`src/rtl/window_feed.sv`:
```
// Streaming window generator: IMG_NB adjacent same-row pixels per window, at a fixed column stride.
// Latency: img/val/last registered, 1 cycle after the pixel that completes a window.
// Backpressure: none; every pix_val pixel is consumed, and idle gaps are transparent.
module window_feed #(
  parameter int IMG_WIDTH = 16,
  parameter int IMG_NB    = 3,
  parameter int ROW_LEN   = 8,
  parameter int STRIDE    = 1
) (
  input  logic                        clk,
  input  logic                        rst,
  input  logic [IMG_WIDTH-1:0]        pix,
  input  logic                        pix_val,
  input  logic                        sor,
  output logic [IMG_WIDTH*IMG_NB-1:0] img,
  output logic                        val,
  output logic                        last
);

  localparam int CW = (ROW_LEN > 1) ? $clog2(ROW_LEN) : 1;
  localparam int SW = (STRIDE > 1) ? $clog2(STRIDE) : 1;
  localparam int HW = IMG_WIDTH * (IMG_NB - 1);

  // First column that can complete a window, the column completing the row's final window,
  // and the last column of a row.
  localparam logic [CW-1:0] FIRST_COL = CW'(IMG_NB - 1);
  localparam logic [CW-1:0] LAST_COL  = CW'(IMG_NB - 1 + ((ROW_LEN - IMG_NB) / STRIDE) * STRIDE);
  localparam logic [CW-1:0] END_COL   = CW'(ROW_LEN - 1);
  localparam logic [SW-1:0] RELOAD    = SW'(STRIDE - 1);

  // The newest pixel is taken straight from the input, so only IMG_NB-1 older lanes are stored.
  logic [HW-1:0]               r_sh;
  logic [CW-1:0]               r_col;
  logic [SW-1:0]               r_scnt;
  logic [IMG_WIDTH*IMG_NB-1:0] r_img;
  logic                        r_val;
  logic                        r_last;

  logic [CW-1:0]               w_col;
  logic [CW-1:0]               w_col_nxt;
  logic [SW-1:0]               w_scnt_nxt;
  logic [IMG_WIDTH*IMG_NB-1:0] w_win;
  logic                        w_emit;
  logic                        w_last;

  // Window assembly, column tracking and the stride down-counter decision for the current pixel.
  always_comb begin
    w_col      = sor ? '0 : r_col;
    w_col_nxt  = (w_col == END_COL) ? '0 : w_col + CW'(1);
    w_win      = {pix, r_sh};
    w_emit     = 1'b0;
    w_scnt_nxt = r_scnt;
    if (w_col == FIRST_COL) begin
      // First eligible column of the row always emits and restarts the stride count.
      w_emit     = 1'b1;
      w_scnt_nxt = RELOAD;
    end else if (w_col > FIRST_COL) begin
      if (r_scnt == '0) begin
        w_emit     = 1'b1;
        w_scnt_nxt = RELOAD;
      end else begin
        w_scnt_nxt = r_scnt - SW'(1);
      end
    end
    w_last = w_emit && (w_col == LAST_COL);
  end

  // State and registered outputs; val/last are single-cycle pulses, img holds between windows.
  always_ff @(posedge clk or posedge rst) begin
    if (rst) begin
      r_sh   <= '0;
      r_col  <= '0;
      r_scnt <= '0;
      r_img  <= '0;
      r_val  <= 1'b0;
      r_last <= 1'b0;
    end else begin
      r_val  <= 1'b0;
      r_last <= 1'b0;
      if (pix_val) begin
        r_sh   <= w_win[IMG_WIDTH*IMG_NB-1:IMG_WIDTH];
        r_col  <= w_col_nxt;
        r_scnt <= w_scnt_nxt;
        if (w_emit) begin
          r_img  <= w_win;
          r_val  <= 1'b1;
          r_last <= w_last;
        end
      end
    end
  end

  assign img  = r_img;
  assign val  = r_val;
  assign last = r_last;

endmodule

```
`config.mk`:
```
export PLATFORM = asap7
export DESIGN_NAME = window_feed
export DESIGN_NICKNAME = d
export VERILOG_FILES = /design/src/rtl/window_feed.sv
export SDC_FILE = /design/constraint.sdc
export NUM_CORES = 1
export LEC_CHECK = 0
export BUFFER_PORTS_ARGS = -buffer_cell BUFx2_ASAP7_75t_R
export CAP_MARGIN = 20
export CORE_AREA = 1 1 10.6 13.1
export CORNER = BC
export CTS_BUF_LIST = BUFx4_ASAP7_75t_R BUFx8_ASAP7_75t_R BUFx16f_ASAP7_75t_R
export DETAILED_ROUTE_END_ITERATION = 7
export DIE_AREA = 0 0 11.6 14.1
export PLACE_DENSITY = 0.79
export SLEW_MARGIN = 20
export SYNTH_ARGS = -nofsm -noshare
export SYNTH_HDL_FRONTEND = slang
export SYNTH_SLANG_ARGS = --single-unit
```
`constraint.sdc`:
```
# times in ps, capacitances in fF
create_clock -name clk -period 175 [get_ports clk]
set_input_delay 0 -clock clk [delete_from_list [all_inputs] [get_ports clk]]
set_output_delay 0 -clock clk [all_outputs]
set_load 0.5 [all_outputs]
```
`asap7_excerpts/config.mk`:
```
# Excerpt of asap7/config.mk
# The design's config.mk overrides what is set with ?=.
export DONT_USE_CELLS          = *x1p*_ASAP7* *xp*_ASAP7*
export DONT_USE_CELLS          += SDF* ICG*
export IO_PLACER_H             ?= M4
export IO_PLACER_V             ?= M5
export PLACE_DENSITY ?= 0.60
export MIN_ROUTING_LAYER       ?= M2
export MIN_CLK_ROUTING_LAYER   ?= M4
export MAX_ROUTING_LAYER       ?= M7
```
`asap7_excerpts/tech.lef`:
```
# Excerpt of asap7/lef/asap7_tech_1x_201209.lef
LAYER M2
  TYPE ROUTING ;
  DIRECTION HORIZONTAL ;
  WIDTH 0.018 ;
  PITCH 0.045 0.036 ;
END M2
LAYER M3
  TYPE ROUTING ;
  DIRECTION VERTICAL ;
  PITCH 0.036 ;
  WIDTH 0.018 ;
END M3
LAYER M4
  TYPE ROUTING ;
  DIRECTION HORIZONTAL ;
  PITCH 0.048 ;
  WIDTH 0.024 ;
END M4
LAYER M5
  TYPE ROUTING ;
  DIRECTION VERTICAL ;
  PITCH 0.048 ;
  WIDTH 0.024 ;
END M5
LAYER M6
  TYPE ROUTING ;
  DIRECTION HORIZONTAL ;
  PITCH 0.064 ;
  WIDTH 0.032 ;
END M6
LAYER M7
  TYPE ROUTING ;
  DIRECTION VERTICAL ;
  PITCH 0.064 ;
  WIDTH 0.032 ;
  TYPE ROUTING ;
  DIRECTION VERTICAL ;
END M7
# Excerpt of asap7/lef/asap7sc7p5t_28_R_1x_220121a.lef
SITE asap7sc7p5t
  CLASS CORE ;
  SIZE 0.054 BY 0.270 ;
END asap7sc7p5t
```
`asap7_excerpts/setRC.tcl`:
```
# Excerpt of asap7/setRC.tcl
# kohm/um and fF/um, for estimates until the routed wires are extracted.
set_layer_rc -layer M2 -resistance 4.62311E-02 -capacitance 1.84542E-01
set_layer_rc -layer M3 -resistance 3.63251E-02 -capacitance 1.53955E-01
set_layer_rc -layer M4 -resistance 2.03083E-02 -capacitance 1.89434E-01
set_layer_rc -layer M5 -resistance 1.93005E-02 -capacitance 1.71593E-01
set_layer_rc -layer M6 -resistance 1.18619E-02 -capacitance 1.76146E-01
set_layer_rc -layer M7 -resistance 1.25311E-02 -capacitance 1.47030E-01
set_wire_rc -signal -resistance 3.23151E-02 -capacitance 1.73323E-01
set_wire_rc -clock -resistance 5.13971E-02 -capacitance 1.44549E-01
```
`asap7_excerpts/cells.lib`:
```
/* An excerpt, not the whole library; the values are those that the flow read. It holds, for a
   selection of cell families, the type with the most total area after synthesis of the first run.
   It also covers part of the worst setup path after synthesis of the first run. Some of that path's
   arcs have their delay table, with only the index points near the path's slews and loads. Of an
   arc's conditions, only those that set its delay on the path are kept. Further tables are
   examples, with their first few index points only. All files have the units and conditions of the
   first. Everything else is left out. */
/* asap7/lib/NLDM/asap7sc7p5t_INVBUF_RVT_FF_nldm_220122.lib.gz */
library (asap7sc7p5t_INVBUF_RVT_FF_nldm_211120) {
  delay_model : table_lookup;
  capacitive_load_unit (1,ff);
  leakage_power_unit : "1pW";
  time_unit : "1ps";
  voltage_unit : "1V";
  nom_temperature : 0;
  nom_voltage : 0.77;
  operating_conditions (PVT_0P77V_0C) {
    process : 1;
    temperature : 0;
    voltage : 0.77;
  }
  lu_table_template (delay_template_7x7_x1) {
    variable_1 : input_net_transition;
    variable_2 : total_output_net_capacitance;
  }
  cell (BUFx3_ASAP7_75t_R) {
    area : 0.08748;
    pin (Y) {
      direction : output;
      function : "A";
      max_capacitance : 92.16;
      timing () {
        related_pin : "A";
        timing_sense : positive_unate;
        timing_type : combinational;
        cell_fall (delay_template_7x7_x1) {
          index_1 ("5, 10, 20, 40");
          index_2 ("5.76, 11.52");
          values ( \
            "16.5021, 21.2998", \
            "18.1104, 22.91", \
            "21.196, 26.0084", \
            "26.0286, 30.9357" \
          );
        }
      }
    }
    pin (A) {
      direction : input;
      capacitance : 0.693513;
    }
  }
  cell (INVx1_ASAP7_75t_R) {
    area : 0.04374;
    leakage_power () {
      value : 32.6162;
    }
    pin (Y) {
      direction : output;
      function : "!A";
      max_capacitance : 46.08;
    }
    pin (A) {
      direction : input;
      capacitance : 0.683716;
    }
  }
}
/* asap7/lib/NLDM/asap7sc7p5t_OA_RVT_FF_nldm_211120.lib.gz */
library (asap7sc7p5t_OA_RVT_FF_nldm_211120) {
  lu_table_template (delay_template_7x7_x1) {
    variable_1 : input_net_transition;
    variable_2 : total_output_net_capacitance;
  }
  cell (OA21x2_ASAP7_75t_R) {
    area : 0.10206;
    leakage_power () {
      value : 118.393;
    }
    pin (Y) {
      direction : output;
      function : "(A1 * B) + (A2 * B)";
      max_capacitance : 92.16;
      timing () {
        related_pin : "B";
        timing_sense : positive_unate;
        timing_type : combinational;
        when : "(A1 * A2)";
        cell_fall (delay_template_7x7_x1) {
          index_1 ("5, 10, 20");
          index_2 ("1.44, 2.88");
          values ( \
            "12.4677, 14.5516", \
            "14.1352, 16.1933", \
            "17.1927, 19.2881" \
          );
        }
      }
    }
    pin (A1) {
      direction : input;
      capacitance : 0.618357;
    }
    pin (A2) {
      direction : input;
      capacitance : 0.64849;
    }
    pin (B) {
      direction : input;
      capacitance : 0.636321;
    }
  }
}
/* asap7/lib/NLDM/asap7sc7p5t_SIMPLE_RVT_FF_nldm_211120.lib.gz */
library (asap7sc7p5t_SIMPLE_RVT_FF_nldm_250407) {
  lu_table_template (delay_template_7x7) {
    variable_1 : input_net_transition;
    variable_2 : total_output_net_capacitance;
  }
  cell (AND2x2_ASAP7_75t_R) {
    area : 0.08748;
    pin (Y) {
      direction : output;
      function : "(A * B)";
      max_capacitance : 92.16;
      timing () {
        related_pin : "B";
        timing_sense : positive_unate;
        timing_type : combinational;
        cell_fall (delay_template_7x7) {
          index_1 ("20, 40");
          index_2 ("1.44, 2.88");
          values ( \
            "18.7696, 20.9977", \
            "23.5796, 25.9486" \
          );
        }
      }
    }
    pin (A) {
      direction : input;
      capacitance : 0.565527;
    }
    pin (B) {
      direction : input;
      capacitance : 0.577011;
    }
  }
  cell (NAND2x1_ASAP7_75t_R) {
    area : 0.08748;
    cell_leakage_power : 73.0228;
    leakage_power () {
      value : 73.0228;
    }
    pin (Y) {
      direction : output;
      function : "(!A) + (!B)";
      max_capacitance : 46.08;
    }
    pin (A) {
      direction : input;
      capacitance : 1.07898;
    }
    pin (B) {
      direction : input;
      capacitance : 1.08055;
    }
  }
  cell (OR4x1_ASAP7_75t_R) {
    area : 0.10206;
    cell_leakage_power : 68.2901;
    leakage_power () {
      value : 68.2901;
    }
    pin (Y) {
      direction : output;
      function : "(A) + (B) + (C) + (D)";
      max_capacitance : 46.08;
      timing () {
        related_pin : "D";
        timing_sense : positive_unate;
        timing_type : combinational;
        cell_fall (delay_template_7x7) {
          index_1 ("5, 10, 20, 40");
          index_2 ("0.72, 1.44");
          values ( \
            "25.4774, 28.3551", \
            "26.2724, 29.148", \
            "27.7786, 30.6621", \
            "30.1552, 33.0999" \
          );
        }
      }
    }
    pin (A) {
      direction : input;
      capacitance : 0.65693;
    }
    pin (B) {
      direction : input;
      capacitance : 0.613645;
    }
    pin (C) {
      direction : input;
      capacitance : 0.612334;
    }
    pin (D) {
      direction : input;
      capacitance : 0.630443;
    }
  }
}
/* asap7/lib/NLDM/asap7sc7p5t_SEQ_RVT_FF_nldm_220123.lib */
library (asap7sc7p5t_SEQ_RVT_FF_nldm_220123) {
  lu_table_template (delay_template_7x7) {
    variable_1 : input_net_transition;
    variable_2 : total_output_net_capacitance;
  }
  power_lut_template (passive_power_template_7x1) {
    variable_1 : input_transition_time;
  }
  cell (DFFASRHQNx1_ASAP7_75t_R) {
    area : 0.37908;
    leakage_power () {
      value : 190.671;
    }
    pin (QN) {
      direction : output;
      function : "IQN";
      max_capacitance : 46.08;
      timing () {
        related_pin : "CLK";
        timing_sense : non_unate;
        timing_type : rising_edge;
        cell_fall (delay_template_7x7) {
          index_1 ("5, 10");
          index_2 ("2.88, 5.76, 11.52");
          values ( \
            "46.7566, 56.3899, 71.9257", \
            "48.2945, 57.9249, 73.4601" \
          );
        }
      }
    }
    pin (CLK) {
      direction : input;
      capacitance : 0.503152;
      internal_power () {
        when : "(!D * !RESETN * !SETN * !QN)";
        rise_power (passive_power_template_7x1) {
          index_1 ("5, 10, 20");
          values ( \
            "0.3345, 0.32966, 0.324972" \
          );
        }
      }
    }
    pin (D) {
      direction : input;
      capacitance : 0.623429;
    }
    pin (RESETN) {
      direction : input;
      capacitance : 0.802909;
    }
    pin (SETN) {
      direction : input;
      capacitance : 1.16446;
    }
    ff (IQN,IQNN) {
      clear : "!SETN";
      clocked_on : "CLK";
      next_state : "!D";
      preset : "!RESETN";
    }
  }
}
```
## After elaboration in Yosys (flattened, before gate mapping)

Index checks and enable logic that the tools add are counted.

- Word-level logic and storage cells: 27
- Input port bits: 20
- Output and inout bits: 50
- Register bits: 86

- Add/subtract/negate cells: 2
- Eq/ne operators: 2
- Reductions and logical operators: 4
- Mux-type cells: 12
- $lt $le $gt $ge: 1

Operators by type and width:

| cell | count |
|---|---|
| $mux W1 | 10 |
| $mux W3 | 2 |
| $reduce_and A2 Y1 | 2 |
| $add A3 B1 Y3 const B | 1 |
| $eq A3 B2 Y1 const B | 1 |
| $eq A3 B3 Y1 const B | 1 |
| $gt A3 B2 Y1 const B | 1 |
| $reduce_bool A2 Y1 | 1 |
| $logic_and A1 B1 Y1 | 1 |
| $sub A1 B1 Y1 const B | 1 |

## Longest topological paths before layout

Gate-level depths: netlist of the first run.

- Word-level depth: 7
- Mapped depth: 6
- Mapped depth without buffers: 3

## Least setup slack after synthesis of the first run

Ideal clock, no wire load.

- Kind: register to register
- Start point: register r_col[1]
- End point: register r_img[45], in the netlist img[45]
- Period minus slack after synthesis: 154.8 ps
- Setup time: 5.2 ps
- Buffers on the path: 2
- Arrival: 149.6 ps
- Setup slack: 20.2 ps
- Required time: 169.8 ps
- Cell stages (with the launch flop): 6
- Cells stage by stage: DFFASRHQNx1 -> AND2x2 -> BUFx3 -> BUFx3 -> OR4x1 -> OA21x2

- Longest elaborated chain between the ends: 5
- Elaborated cells on any way between the ends: 6
- Classes of those cells: 1 x order compare; 1 x eq/ne; 3 x mux; 1 x reduce/logical

Ends and longest elaborated chain:

| what | line | source |
|---|---|---|
| from (decl) | 33 | `logic [CW-1:0] r_col;` |
| from (signal assigned) | 82 | `r_col <= w_col_nxt;` |
| $mux W3 (*) | 48 | `w_col = sor ? '0 : r_col;` |
| $gt A3 B2 Y1 | 57 | `end else if (w_col > FIRST_COL) begin` |
| $mux W1 | 57 |  |
| $mux W1 (*) | 53 | `if (w_col == FIRST_COL) begin` |
| $reduce_and A2 Y1 (no source line) (*) | -- |  |
| to (signal assigned) | 85 | `r_img <= w_win;` |
| to (decl) | 35 | `logic [IMG_WIDTH*IMG_NB-1:0] r_img;` |

Mark *: on every way between the ends. The rest lies on a longest branch, timed or not.
A chain may end at the register's enable or synchronous reset.

## Worst setup path in the final report of the first run

- Start point: register r_col[1]
- End point: register r_img[19], in the netlist img[19]

The elaborated chain is that of the path after synthesis.

## The excerpt's cells in the synthesized netlist of the first run

Cells by type:

| cell type | count | area (sq um) |
|---|---|---|
| DFFASRHQNx1 | 85 | 32.222 |
| OA21x2 | 81 | 8.267 |
| OR4x1 | 49 | 5.001 |
| INVx1 | 87 | 3.805 |
| NAND2x1 | 32 | 2.799 |
| BUFx3 | 5 | 0.437 |
| AND2x2 | 1 | 0.087 |
| other types (10) | 33 | 2.931 |
| total | 373 | 55.550 |

## Worst setup path after synthesis of the first run, arc by arc

Ideal clock, no wire load.

- Kind: register to register
- Clock arrival at the launching flip-flop: 0.0 ps

Arcs:

| cell type | pins | edges | slew at the input (ps) | output load (fF) | cell delay (ps) | arrival at the output (ps) |
|---|---|---|---|---|---|---|
| DFFASRHQNx1 | CLK to QN | rise to fall | 0.0 | 4.22 | 49.7 | 49.7 |
| AND2x2 | B to Y | fall to fall | 33.2 | 1.85 | 22.6 | 72.3 |
| BUFx3 | A to Y | fall to fall | 9.0 | 6.43 | 18.3 | 90.6 |
| BUFx3 | A to Y | fall to fall | 13.8 | 6.30 | 19.7 | 110.4 |
| OR4x1 | D to Y | fall to fall | 13.7 | 0.63 | 26.5 | 136.8 |
| OA21x2 | B to Y | fall to fall | 9.5 | 0.62 | 12.8 | 149.6 |

- Arrival: 149.6 ps
- Required time: 169.8 ps
- Setup slack: 20.2 ps

==> flow_metrics.env, run 1 <==
export IMPL_power_density_nw_per_um2=35200
export IMPL_grtUsageTotal=0.08358
export IMPL_grt_max_degree=86
export IMPL_dp_hpwl_um=757.6
export IMPL_layout_common_cells="BUFx2 (130), INVx1 (86), DFFASRHQNx1 (85), TIEHIx1 (85), OA21x2 (81)"
export IMPL_grt_busiest_layer="M2"
export IMPL_arrival_ps=197
export IMPL_cts_resized=0
export IMPL_maxCapViolations=0
export IMPL_synthCells=373
export IMPL_cp_top_family="flip-flops"
export IMPL_place_gp_congestion=0.5755
export IMPL_timing_final_crit_share=0.9333
export IMPL_wl_per_cell_um=1.632
export IMPL_fill_cells=617
export IMPL_worst_slew_pin_slew_ps=137.9
export IMPL_syn2layout_area_growth_pct=28.63
export IMPL_synth_compound_area_frac=0.1593
export IMPL_irDropWorstVdd_mv=9.428
export IMPL_tritoncts="done"
export IMPL_holdBufCountCts=55
export IMPL_portBuffers=69
export IMPL_final_net_count=599
export IMPL_r2r_setup_slack_ps=12
export IMPL_ys_seq_area_frac=0.5801
export IMPL_crit_fanout=30
export IMPL_firstDrtPassIters=3
export IMPL_p_leak_nw=33.19
export IMPL_setup_tns_ps=0
export IMPL_drive_gt1_frac=0.4134
export IMPL_holdWs_ps=1.336
export IMPL_ant_nets=0
export IMPL_path_class="reg -> reg"
export IMPL_slew_headroom=0.5692
export IMPL_synthAdderAreaFrac=0
export IMPL_p_total_w=0.002516
export IMPL_htree_num_levels=3
export IMPL_critPathMaxStageDelay_ps=56
export IMPL_max_freq_mhz=6123
export IMPL_numCtsBuffers=9
export IMPL_routed_wl_um=1095
export IMPL_crit_buf_inv=2
export IMPL_clock_sinks=85
export IMPL_clk_pin_slew_ps=18
export IMPL_synth_comb_area_leader="compound AO/OA/AOI/OAI gates"
export IMPL_design_area_sq_um=71.46
export IMPL_first_iter_violations=107
export IMPL_core_area_sq_um=113.5
export IMPL_num_rows=44
export IMPL_ys_async_sr_fraction=1.000
export IMPL_use_m4=0.02908
export IMPL_crit_path_cell_trace="INVx1 -> OA211x2 -> BUFx6f -> OA21x2"
export IMPL_placed_cell_area_sq_um=65.49
export IMPL_grt_pass1_vias=3717
export IMPL_rr_worst_depth=4
export IMPL_hp_start="pix[1]"
export IMPL_wl_m4_um=105
export IMPL_synthXorXnorAreaFrac=0
export IMPL_slew_viol_final=0
export IMPL_start_util=0.4892
export IMPL_hold_path_end="r_sh[17]$_DFFE_PP0P_"
export IMPL_grt_use_m2=0.1762
export IMPL_final_common_cell="BUFx2"
export IMPL_synth_area_sq_um=55.55
export IMPL_grt_pass1_wl_um=1741
export IMPL_startpoint_type="flip-flop"
export IMPL_worstReg2RegStart="r_col[1]$_DFFE_PP0P_"
export IMPL_crit_slowest_cell="DFFASRHQNx1"
export IMPL_cts_setup_buffers=0
export IMPL_wl_m3_um=574
export IMPL_drc=0
export IMPL_synth_distinct_cells=17
export IMPL_yosysWarnings=1
export IMPL_insertion_delay_ps=47
export IMPL_status="complete, no violations"
export IMPL_synthFlopType="DFFASRHQNx1"
export IMPL_post_place_ws_ps=22.43
export IMPL_ctsLongestPathBuffers=2
export IMPL_min_delay_path_depth=5
export IMPL_min_period_ps=163.3
export IMPL_r2r_end="img[19]$_DFFE_PP0P_"
export IMPL_vias_per_cell=5.973
export IMPL_fin_worst_skew_ps=2.579
export IMPL_crit_required_ps=209
export IMPL_crit_cells=4
export IMPL_worst_hold_path_type="in -> reg"
export IMPL_finalSetupViolCount=0
export IMPL_die_area_sq_um=163.6
export IMPL_final_hold_violation_count=0
export IMPL_grt_overflow_total=0
export IMPL_fin_ws_ps=11.67
export IMPL_m3_usage=0.1708
export IMPL_endpoint_kind="flip-flop"
export IMPL_yosys_area_share_simple=0.1467
export IMPL_m2_length_um=367
export IMPL_die_w_um=11.60
export IMPL_ioPinCount=70
export IMPL_synth_seq_cells=85
export IMPL_syn_area_per_cell_sq_um=0.1489
export IMPL_diodes=0
export IMPL_vias=4008
export IMPL_die_y_um=14.10
export IMPL_rsz0062_at_grt="false"
export IMPL_root_buffer="BUFx4"
-- sequential cells by signal, summed over array words and instances (netlist names) --
name,count
last,1
r_col,3
val,1
r_sh,32
img,48
-- through the flow --
| step | cells | util |
|---|---|---|
| global route | 671 | 0.6293 |
| detailed placement | 595 | 0.5768 |
| finish | 671 | 0.6293 |
| CTS | 665 | 0.6254 |
| global placement | 595 | 0.5768 |
| floorplan | 457 | - |
-- cell type report --
type / count / area [sq um] / area share
inverters: 88 / 3.878 / 0.05427
repair buffers: 139 / 10.56 / 0.1477
well taps: 88 / 2.566 / 0.03591
flip-flops and latches: 85 / 32.22 / 0.4509
clock inverters: 2 / 0.1166 / 0.001632
clock buffers: 13 / 1.400 / 0.01959
multi-input cells: 171 / 17.00 / 0.2379
tie cells: 85 / 3.718 / 0.05203
-- cells in the mapped netlist (2+ instances only) --
| cell | instances | area [sq um] |
|---|---|---|
| NAND2x1 | 32 | 2.799 |
| NOR2x1 | 2 | 0.1750 |
| OR4x1 | 49 | 5.001 |
| OA21x2 | 81 | 8.267 |
| AOI21x1 | 2 | 0.2333 |
| OA211x2 | 3 | 0.3499 |
| INVx1 | 87 | 3.805 |
| BUFx3 | 5 | 0.4374 |
| DFFASRHQNx1 | 85 | 32.22 |
| BUFx2 | 20 | 1.458 |
-- tightest hold or removal path: cells and delay by family --
family / cells / cell delay [ps]
AO/OA/AOI/OAI: 1 / 15
buffers and inverters: 4 / 47
-- where the power goes --
group / total (W) / leakage [nW] / switching (W) / internal, W
logic: 0.000952 / 21.6 / 0.000436 / 0.000516
registers: 0.00114 / 10.5 / 0.0000929 / 0.00105
clock network: 0.000424 / 1.13 / 0.000232 / 0.000192
total: 0.00252 / 33.2 / 0.000761 / 0.00175
-- worst max path at each step --
stage	start	end	slack [ps]
after detailed placement	r_col[1]$_DFFE_PP0P_	img[10]$_DFFE_PP0P_	22
after CTS	r_col[1]$_DFFE_PP0P_	img[10]$_DFFE_PP0P_	20
after floorplan	r_col[1]$_DFFE_PP0P_	img[45]$_DFFE_PP0P_	20
after global placement	r_col[1]$_DFFE_PP0P_	img[9]$_DFFE_PP0P_	26
after global routing	r_col[1]$_DFFE_PP0P_	img[19]$_DFFE_PP0P_	8
final	r_col[1]$_DFFE_PP0P_	img[19]$_DFFE_PP0P_	12
-- routing by layer --
metal / up-vias / part of all wire
M3: 247 / 0.52
M5: 0 / 0.043
M6: 0 / 0
M2: 2193 / 0.34
M7: - / 0
M1: 1519 / -
M4: 49 / 0.096
-- kinds of logic (layout without fill, tap and decap cells) --
logic type             Yosys count  in the layout
buffers and inverters          116            242
flip-flops                      85             85
other                            1             85
AO/OA/AOI/OAI                   86             86
AND/OR/NAND/NOR                 85             85
(Power assumes the default switching activity.)
==> run 2: changes to the inputs <==
--- a/config.mk
+++ b/config.mk
@@ -5,13 +5,14 @@
 export SDC_FILE = /design/constraint.sdc
 export NUM_CORES = 1
 export LEC_CHECK = 0
+export ABC_AREA = 1
 export BUFFER_PORTS_ARGS = -buffer_cell BUFx2_ASAP7_75t_R
 export CAP_MARGIN = 20
-export CORE_AREA = 1 1 10.6 13.1
+export CORE_AREA = 1 1 12 12.2
 export CORNER = BC
 export CTS_BUF_LIST = BUFx4_ASAP7_75t_R BUFx8_ASAP7_75t_R BUFx16f_ASAP7_75t_R
 export DETAILED_ROUTE_END_ITERATION = 7
-export DIE_AREA = 0 0 11.6 14.1
+export DIE_AREA = 0 0 13 13.2
 export PLACE_DENSITY = 0.79
 export SLEW_MARGIN = 20
 export SYNTH_ARGS = -nofsm -noshare
==> run 2 against run 1 <==
Effect of this change: clock skew up 0.87 ps; critical path depth unchanged; setup slack better by 16 ps; global-route usage shrank 0.47 points; sequential power up 6%; synthesized area up 6.2%; maximum frequency rose by 11%; critical path type unchanged; largest power group unchanged; highest routed layer unchanged.
==> flow_metrics.env, run 2 <==
export IMPL_portBuffers=69
export IMPL_arrival_ps=181
export IMPL_grt_max_degree=71
export IMPL_htree_num_levels=3
export IMPL_finalSetupViolCount=0
export IMPL_first_iter_violations=114
export IMPL_setup_tns_ps=0
export IMPL_synth_area_sq_um=58.98
export IMPL_synth_top_area_share=0.5464
export IMPL_yosys_area_top_type="DFFASRHQNx1"
export IMPL_clock_sinks=85
export IMPL_cp_top_family="flip-flops"
export IMPL_synth_distinct_cells=19
export IMPL_die_w_um=13
export IMPL_cts_resized=0
export IMPL_drive_gt1_frac=0.2848
export IMPL_synthCells=373
export IMPL_maxCapViolations=0
export IMPL_crit_fanout=16
export IMPL_grt_overflow_total=0
export IMPL_ys_seq_area_frac=0.5464
export IMPL_ys_top_cells_by_area="DFFASRHQNx1 (55%), NAND3x1 (13%), OAI21x1 (9.7%)"
export IMPL_syn2layout_area_growth_pct=28.73
export IMPL_critPathMaxStageDelay_ps=51
export IMPL_routed_wl_um=1038
export IMPL_ctsLongestPathBuffers=2
export IMPL_synth_seq_cells=85
export IMPL_wl_m4_um=92
export IMPL_start_util=0.4860
export IMPL_ioPinCount=70
export IMPL_holdWs_ps=1.801
export IMPL_vias=3849
export IMPL_ys_async_sr_fraction=1.000
export IMPL_drc=0
export IMPL_m2_length_um=376
export IMPL_max_freq_mhz=6784
export IMPL_startpoint_type="flip-flop"
export IMPL_insertion_delay_ps=47
export IMPL_yosysWarnings=1
export IMPL_p_leak_nw=31.40
export IMPL_crit_slowest_cell="DFFASRHQNx1"
export IMPL_final_net_count=613
export IMPL_synth_commonest_cells="INVx1 (86), DFFASRHQNx1 (85), OAI21x1 (49)"
export IMPL_tritoncts="done"
export IMPL_irDropWorstVdd_mv=14.12
export IMPL_power_density_nw_per_um2=33440
export IMPL_timing_final_crit_share=0.8424
export IMPL_synthFlopType="DFFASRHQNx1"
export IMPL_grt_pass1_wl_um=1779
export IMPL_cts_setup_buffers=0
export IMPL_wl_per_cell_um=1.529
export IMPL_fin_worst_skew_ps=3.445
export IMPL_num_rows=41
export IMPL_path_class="reg -> reg"
export IMPL_largest_reg_flops=48
export IMPL_ant_nets=0
export IMPL_grt_pass1_vias=3889
export IMPL_dp_hpwl_um=719.6
export IMPL_status="complete, no violations"
export IMPL_firstDrtPassIters=3
export IMPL_slew_headroom=0.6239
export IMPL_die_y_um=13.20
export IMPL_syn_area_per_cell_sq_um=0.1581
export IMPL_root_buffer="BUFx4"
export IMPL_place_gp_congestion=0.5366
export IMPL_die_area_sq_um=171.6
export IMPL_final_hold_violation_count=0
export IMPL_fill_cells=618
export IMPL_worst_slew_pin_slew_ps=120.3
export IMPL_clk_pin_slew_ps=19
export IMPL_slew_viol_final=0
export IMPL_yosysMostFrequentCell="INVx1"
export IMPL_worst_hold_path_type="in -> reg"
export IMPL_crit_required_ps=209
export IMPL_crit_buf_inv=1
export IMPL_layout_common_cells="BUFx2 (140), INVx1 (85), DFFASRHQNx1 (85), TIEHIx1 (85), OAI21x1 (49)"
export IMPL_endpoint_kind="flip-flop"
export IMPL_core_area_sq_um=121.3
export IMPL_rsz0062_at_grt="false"
export IMPL_numCtsBuffers=9
export IMPL_holdBufCountCts=71
export IMPL_diodes=0
export IMPL_crit_path_cell_trace="NAND2x2 -> AND2x4 -> BUFx3 -> OAI21x1"
export IMPL_grtUsageTotal=0.07893
export IMPL_vias_per_cell=5.669
export IMPL_min_period_ps=147.4
export IMPL_wl_m3_um=526
export IMPL_final_common_cell="BUFx2"
==> run 2: path summary, 6_finish.rpt <==
kind / end / start / slack (ps) / cells past startpoint
max: img[39]$_DFFE_PP0P_ / r_col[1]$_DFFE_PP0P_ / 28 / 4
min: img[18]$_DFFE_PP0P_ / pix_val / 2 / 5
max reg2reg: img[39]$_DFFE_PP0P_ / r_col[1]$_DFFE_PP0P_ / 28 / 4
min reg2reg: img[11]$_DFFE_PP0P_ / img[11]$_DFFE_PP0P_ / 38 / 1
max in group asynchronous: img[21]$_DFFE_PP0P_ / rst / 134 / 6
min in group asynchronous: img[39]$_DFFE_PP0P_ / rst / 6 / 6
==> run 2: cells by family after synthesis <==
family                 after synthesis  synth area share
buffers and inverters              111            0.1028
AND/OR/NAND/NOR                     91            0.1985
AO/OA/AOI/OAI                       85            0.1515
flip-flops                          85            0.5464
other                                1         0.0007417
==> run 2: area by class of cell <==
cell class / instances / area [sq um] / area share
repair buffers: 149 / 11.69 / 0.1540
flip-flops and latches: 85 / 32.22 / 0.4244
clock buffers: 10 / 1.094 / 0.01440
tie cells: 85 / 3.718 / 0.04897
clock inverters: 5 / 0.3208 / 0.004225
well taps: 82 / 2.391 / 0.03150
multi-input cells: 176 / 20.65 / 0.2719
inverters: 87 / 3.835 / 0.05051
==> run 2: metrics by stage <==
step	util	std cells	setup WS (ps)	power, W	area [sq um]
global placement	0.5713	593	34.30	0.002112	69.33
detailed placement	0.5713	593	33.94	0.002127	69.33
CTS	0.6256	679	31.14	0.002555	75.92
finish	0.6256	679	27.59	0.002539	75.92
floorplan	-	457	20.65	0.001798	62.65
global route	0.6256	679	25.52	0.002642	75.92
==> run 2: where the power goes <==
group	internal, W	switching [W]	leakage [nW]
clock	0.000160	0.000241	1.03
sequential	0.000997	0.000213	9.65
combinational	0.000454	0.000474	20.7
total	0.00161	0.000928	31.4
==> run 2: metal layers <==
metal  global-route usage  up-vias  part of all wire
M4                0.02382       48             0.089
M5                0.03277        0             0.041
M2                 0.1754     2127              0.36
M3                 0.1577      175              0.51
M6                      0        0                 0
M1                      -     1499                 -
M7                      0        -                 0
==> run 2: tightest hold or removal path: stages <==
cell	delay, ps
BUFx2	13
INVx2	6
NOR2x2	7
AND2x4	24
OAI21x1	9
==> run 3: changes to the inputs <==
--- a/config.mk
+++ b/config.mk
@@ -13,7 +13,7 @@
 export CTS_BUF_LIST = BUFx4_ASAP7_75t_R BUFx8_ASAP7_75t_R BUFx16f_ASAP7_75t_R
 export DETAILED_ROUTE_END_ITERATION = 7
 export DIE_AREA = 0 0 13 13.2
-export PLACE_DENSITY = 0.79
+export PLACE_DENSITY = 0.82
 export SLEW_MARGIN = 20
 export SYNTH_ARGS = -nofsm -noshare
 export SYNTH_HDL_FRONTEND = slang
==> constraint.sdc (replaced) <==
# times in ps, capacitances in fF
create_clock -name clk -period 130 [get_ports clk]
set_input_delay 0 -clock clk [delete_from_list [all_inputs] [get_ports clk]]
set_output_delay 0 -clock clk [all_outputs]
set_load 0.5 [all_outputs]
==> run 3 against run 2 <==
Effect of this change: the flow now finishes with violations (setup timing); utilization rose by 2.0 points; maximum frequency rose by 1.2%; highest routed layer unchanged; global-route usage rose by 0.33 points.
==> flow_metrics.env, run 3 (synthesized netlist as in run 2, its figures left out) <==
export IMPL_tritoncts="done"
export IMPL_grt_max_degree=71
export IMPL_grt_pass1_vias=3856
export IMPL_syn2layout_area_growth_pct=32.81
export IMPL_drc=0
export IMPL_endpoint_kind="flip-flop"
export IMPL_ctsLongestPathBuffers=2
export IMPL_clk_pin_slew_ps=18
export IMPL_grt_pass1_wl_um=1834
export IMPL_dp_hpwl_um=780.4
export IMPL_m2_length_um=384
export IMPL_die_area_sq_um=171.6
export IMPL_numCtsBuffers=9
export IMPL_insertion_delay_ps=48
export IMPL_status="finished, violations left"
export IMPL_max_freq_mhz=6863
export IMPL_clock_sinks=85
export IMPL_fin_worst_skew_ps=3.251
export IMPL_final_common_cell="BUFx2"
export IMPL_fin_ws_ps=-15.70
export IMPL_final_net_count=622
export IMPL_path_class="reg -> reg"
export IMPL_start_util=0.4860
export IMPL_min_period_ps=145.7
export IMPL_startpoint_type="flip-flop"
export IMPL_die_y_um=13.20
export IMPL_crit_fanout=19
export IMPL_wl_per_cell_um=1.590
export IMPL_ioPinCount=70
export IMPL_vias_per_cell=5.760
export IMPL_cts_setup_buffers=0
export IMPL_vias=3963
export IMPL_slew_headroom=0.6656
export IMPL_violations="setup timing"
export IMPL_irDropWorstVdd_mv=17.82
export IMPL_root_buffer="BUFx4"
export IMPL_placed_cell_area_sq_um=70.38
export IMPL_final_hold_violation_count=0
export IMPL_power_density_nw_per_um2=45690
export IMPL_rsz0062_at_grt="true"
export IMPL_finalSetupViolCount=46
export IMPL_crit_required_ps=172
export IMPL_worst_hold_path_type="in -> reg"
export IMPL_wl_m3_um=563
export IMPL_first_iter_violations=84
export IMPL_slew_viol_final=0
export IMPL_arrival_ps=188
export IMPL_place_gp_congestion=0.5497
export IMPL_largest_reg_flops=48
export IMPL_ant_nets=0
export IMPL_routed_wl_um=1094
export IMPL_num_rows=41
export IMPL_portBuffers=69
export IMPL_drive_gt1_frac=0.3053
export IMPL_die_w_um=13
export IMPL_p_leak_nw=33.69
export IMPL_core_area_sq_um=121.3
export IMPL_layout_common_cells="BUFx2 (141), INVx1 (85), DFFASRHQNx1 (85), TIEHIx1 (85), OAI21x1 (49)"
export IMPL_htree_num_levels=3
export IMPL_timing_final_crit_share=1.121
export IMPL_maxCapViolations=0
export IMPL_firstDrtPassIters=4
export IMPL_wl_m4_um=111
export IMPL_grtUsageTotal=0.08222
export IMPL_worst_slew_pin_slew_ps=107.0
export IMPL_diodes=0
export IMPL_design_area_sq_um=78.32
export IMPL_utilization=0.6454
export IMPL_post_place_ws_ps=-3.004
export IMPL_grt_overflow_total=0
## run 3: critical path, stage by stage, from the launching register on
cell,delay (ps)
DFFASRHQNx1,51
NAND2x2,16
BUFx10,25
NAND3x2,24
OAI21x1,11
## run 3: repair_timing
item	CTS	global route
hold buffers	72	0
setup endpoints to repair	48	49
endpoints found under the hold margin	54	0
gates cloned	0	0
pin swaps	1	0
resized for setup	2	9
## run 3: routing by layer
| layer | GRT usage | share of wire |
|---|---|---|
| M2 | 0.1858 | 0.35 |
| M3 | 0.1631 | 0.51 |
| M4 | 0.02877 | 0.10 |
| M5 | 0.02852 | 0.032 |
| M6 | 0 | 0 |
| M7 | 0 | 0 |
## run 3: worst paths after layout
kind / start / to / slack, ps / cells after the start
worst max-delay path: r_col[2]$_DFFE_PP0P_ / img[35]$_DFFE_PP0P_ / -16 / 4
max in group asynchronous: rst / img[19]$_DFFE_PP0P_ / 96 / 6
worst min-delay path: pix[9] / img[41]$_DFFE_PP0P_ / 3 / 6
worst max register to register: r_col[2]$_DFFE_PP0P_ / img[35]$_DFFE_PP0P_ / -16 / 4
min in group asynchronous: rst / r_sh[0]$_DFFE_PP0P_ / 10 / 6
worst min register to register: img[3]$_DFFE_PP0P_ / img[3]$_DFFE_PP0P_ / 38 / 1
## run 3: cell type report
type,count,area (sq um)
clock buffer,14,1.575
tie,85,3.718
timing repair buffer,158,13.08
inverter,87,3.835
fill,556,43.03
sequential,85,32.22
multi-input combinational,176,21.43
tap,82,2.391
clock inverter,1,0.07290
## run 3: where the power goes
part | switching (W) | internal (W)
registers | 0.000289 | 0.00134
clock network | 0.000313 | 0.000292
logic | 0.000679 | 0.000662
## run 3: stage by stage
step / hold WS [ps] / cells / total power [W] / setup TNS (ps)
floorplan: 2.302 / 457 / 0.002430 / -289.1
global placement: 15.86 / 601 / 0.002882 / -33.04
detailed placement: 15.91 / 601 / 0.002912 / -73.33
CTS: 2.724 / 688 / 0.003560 / -181.0
global route: 2.496 / 688 / 0.003708 / -511.3
finish: 3.244 / 688 / 0.003578 / -336.8
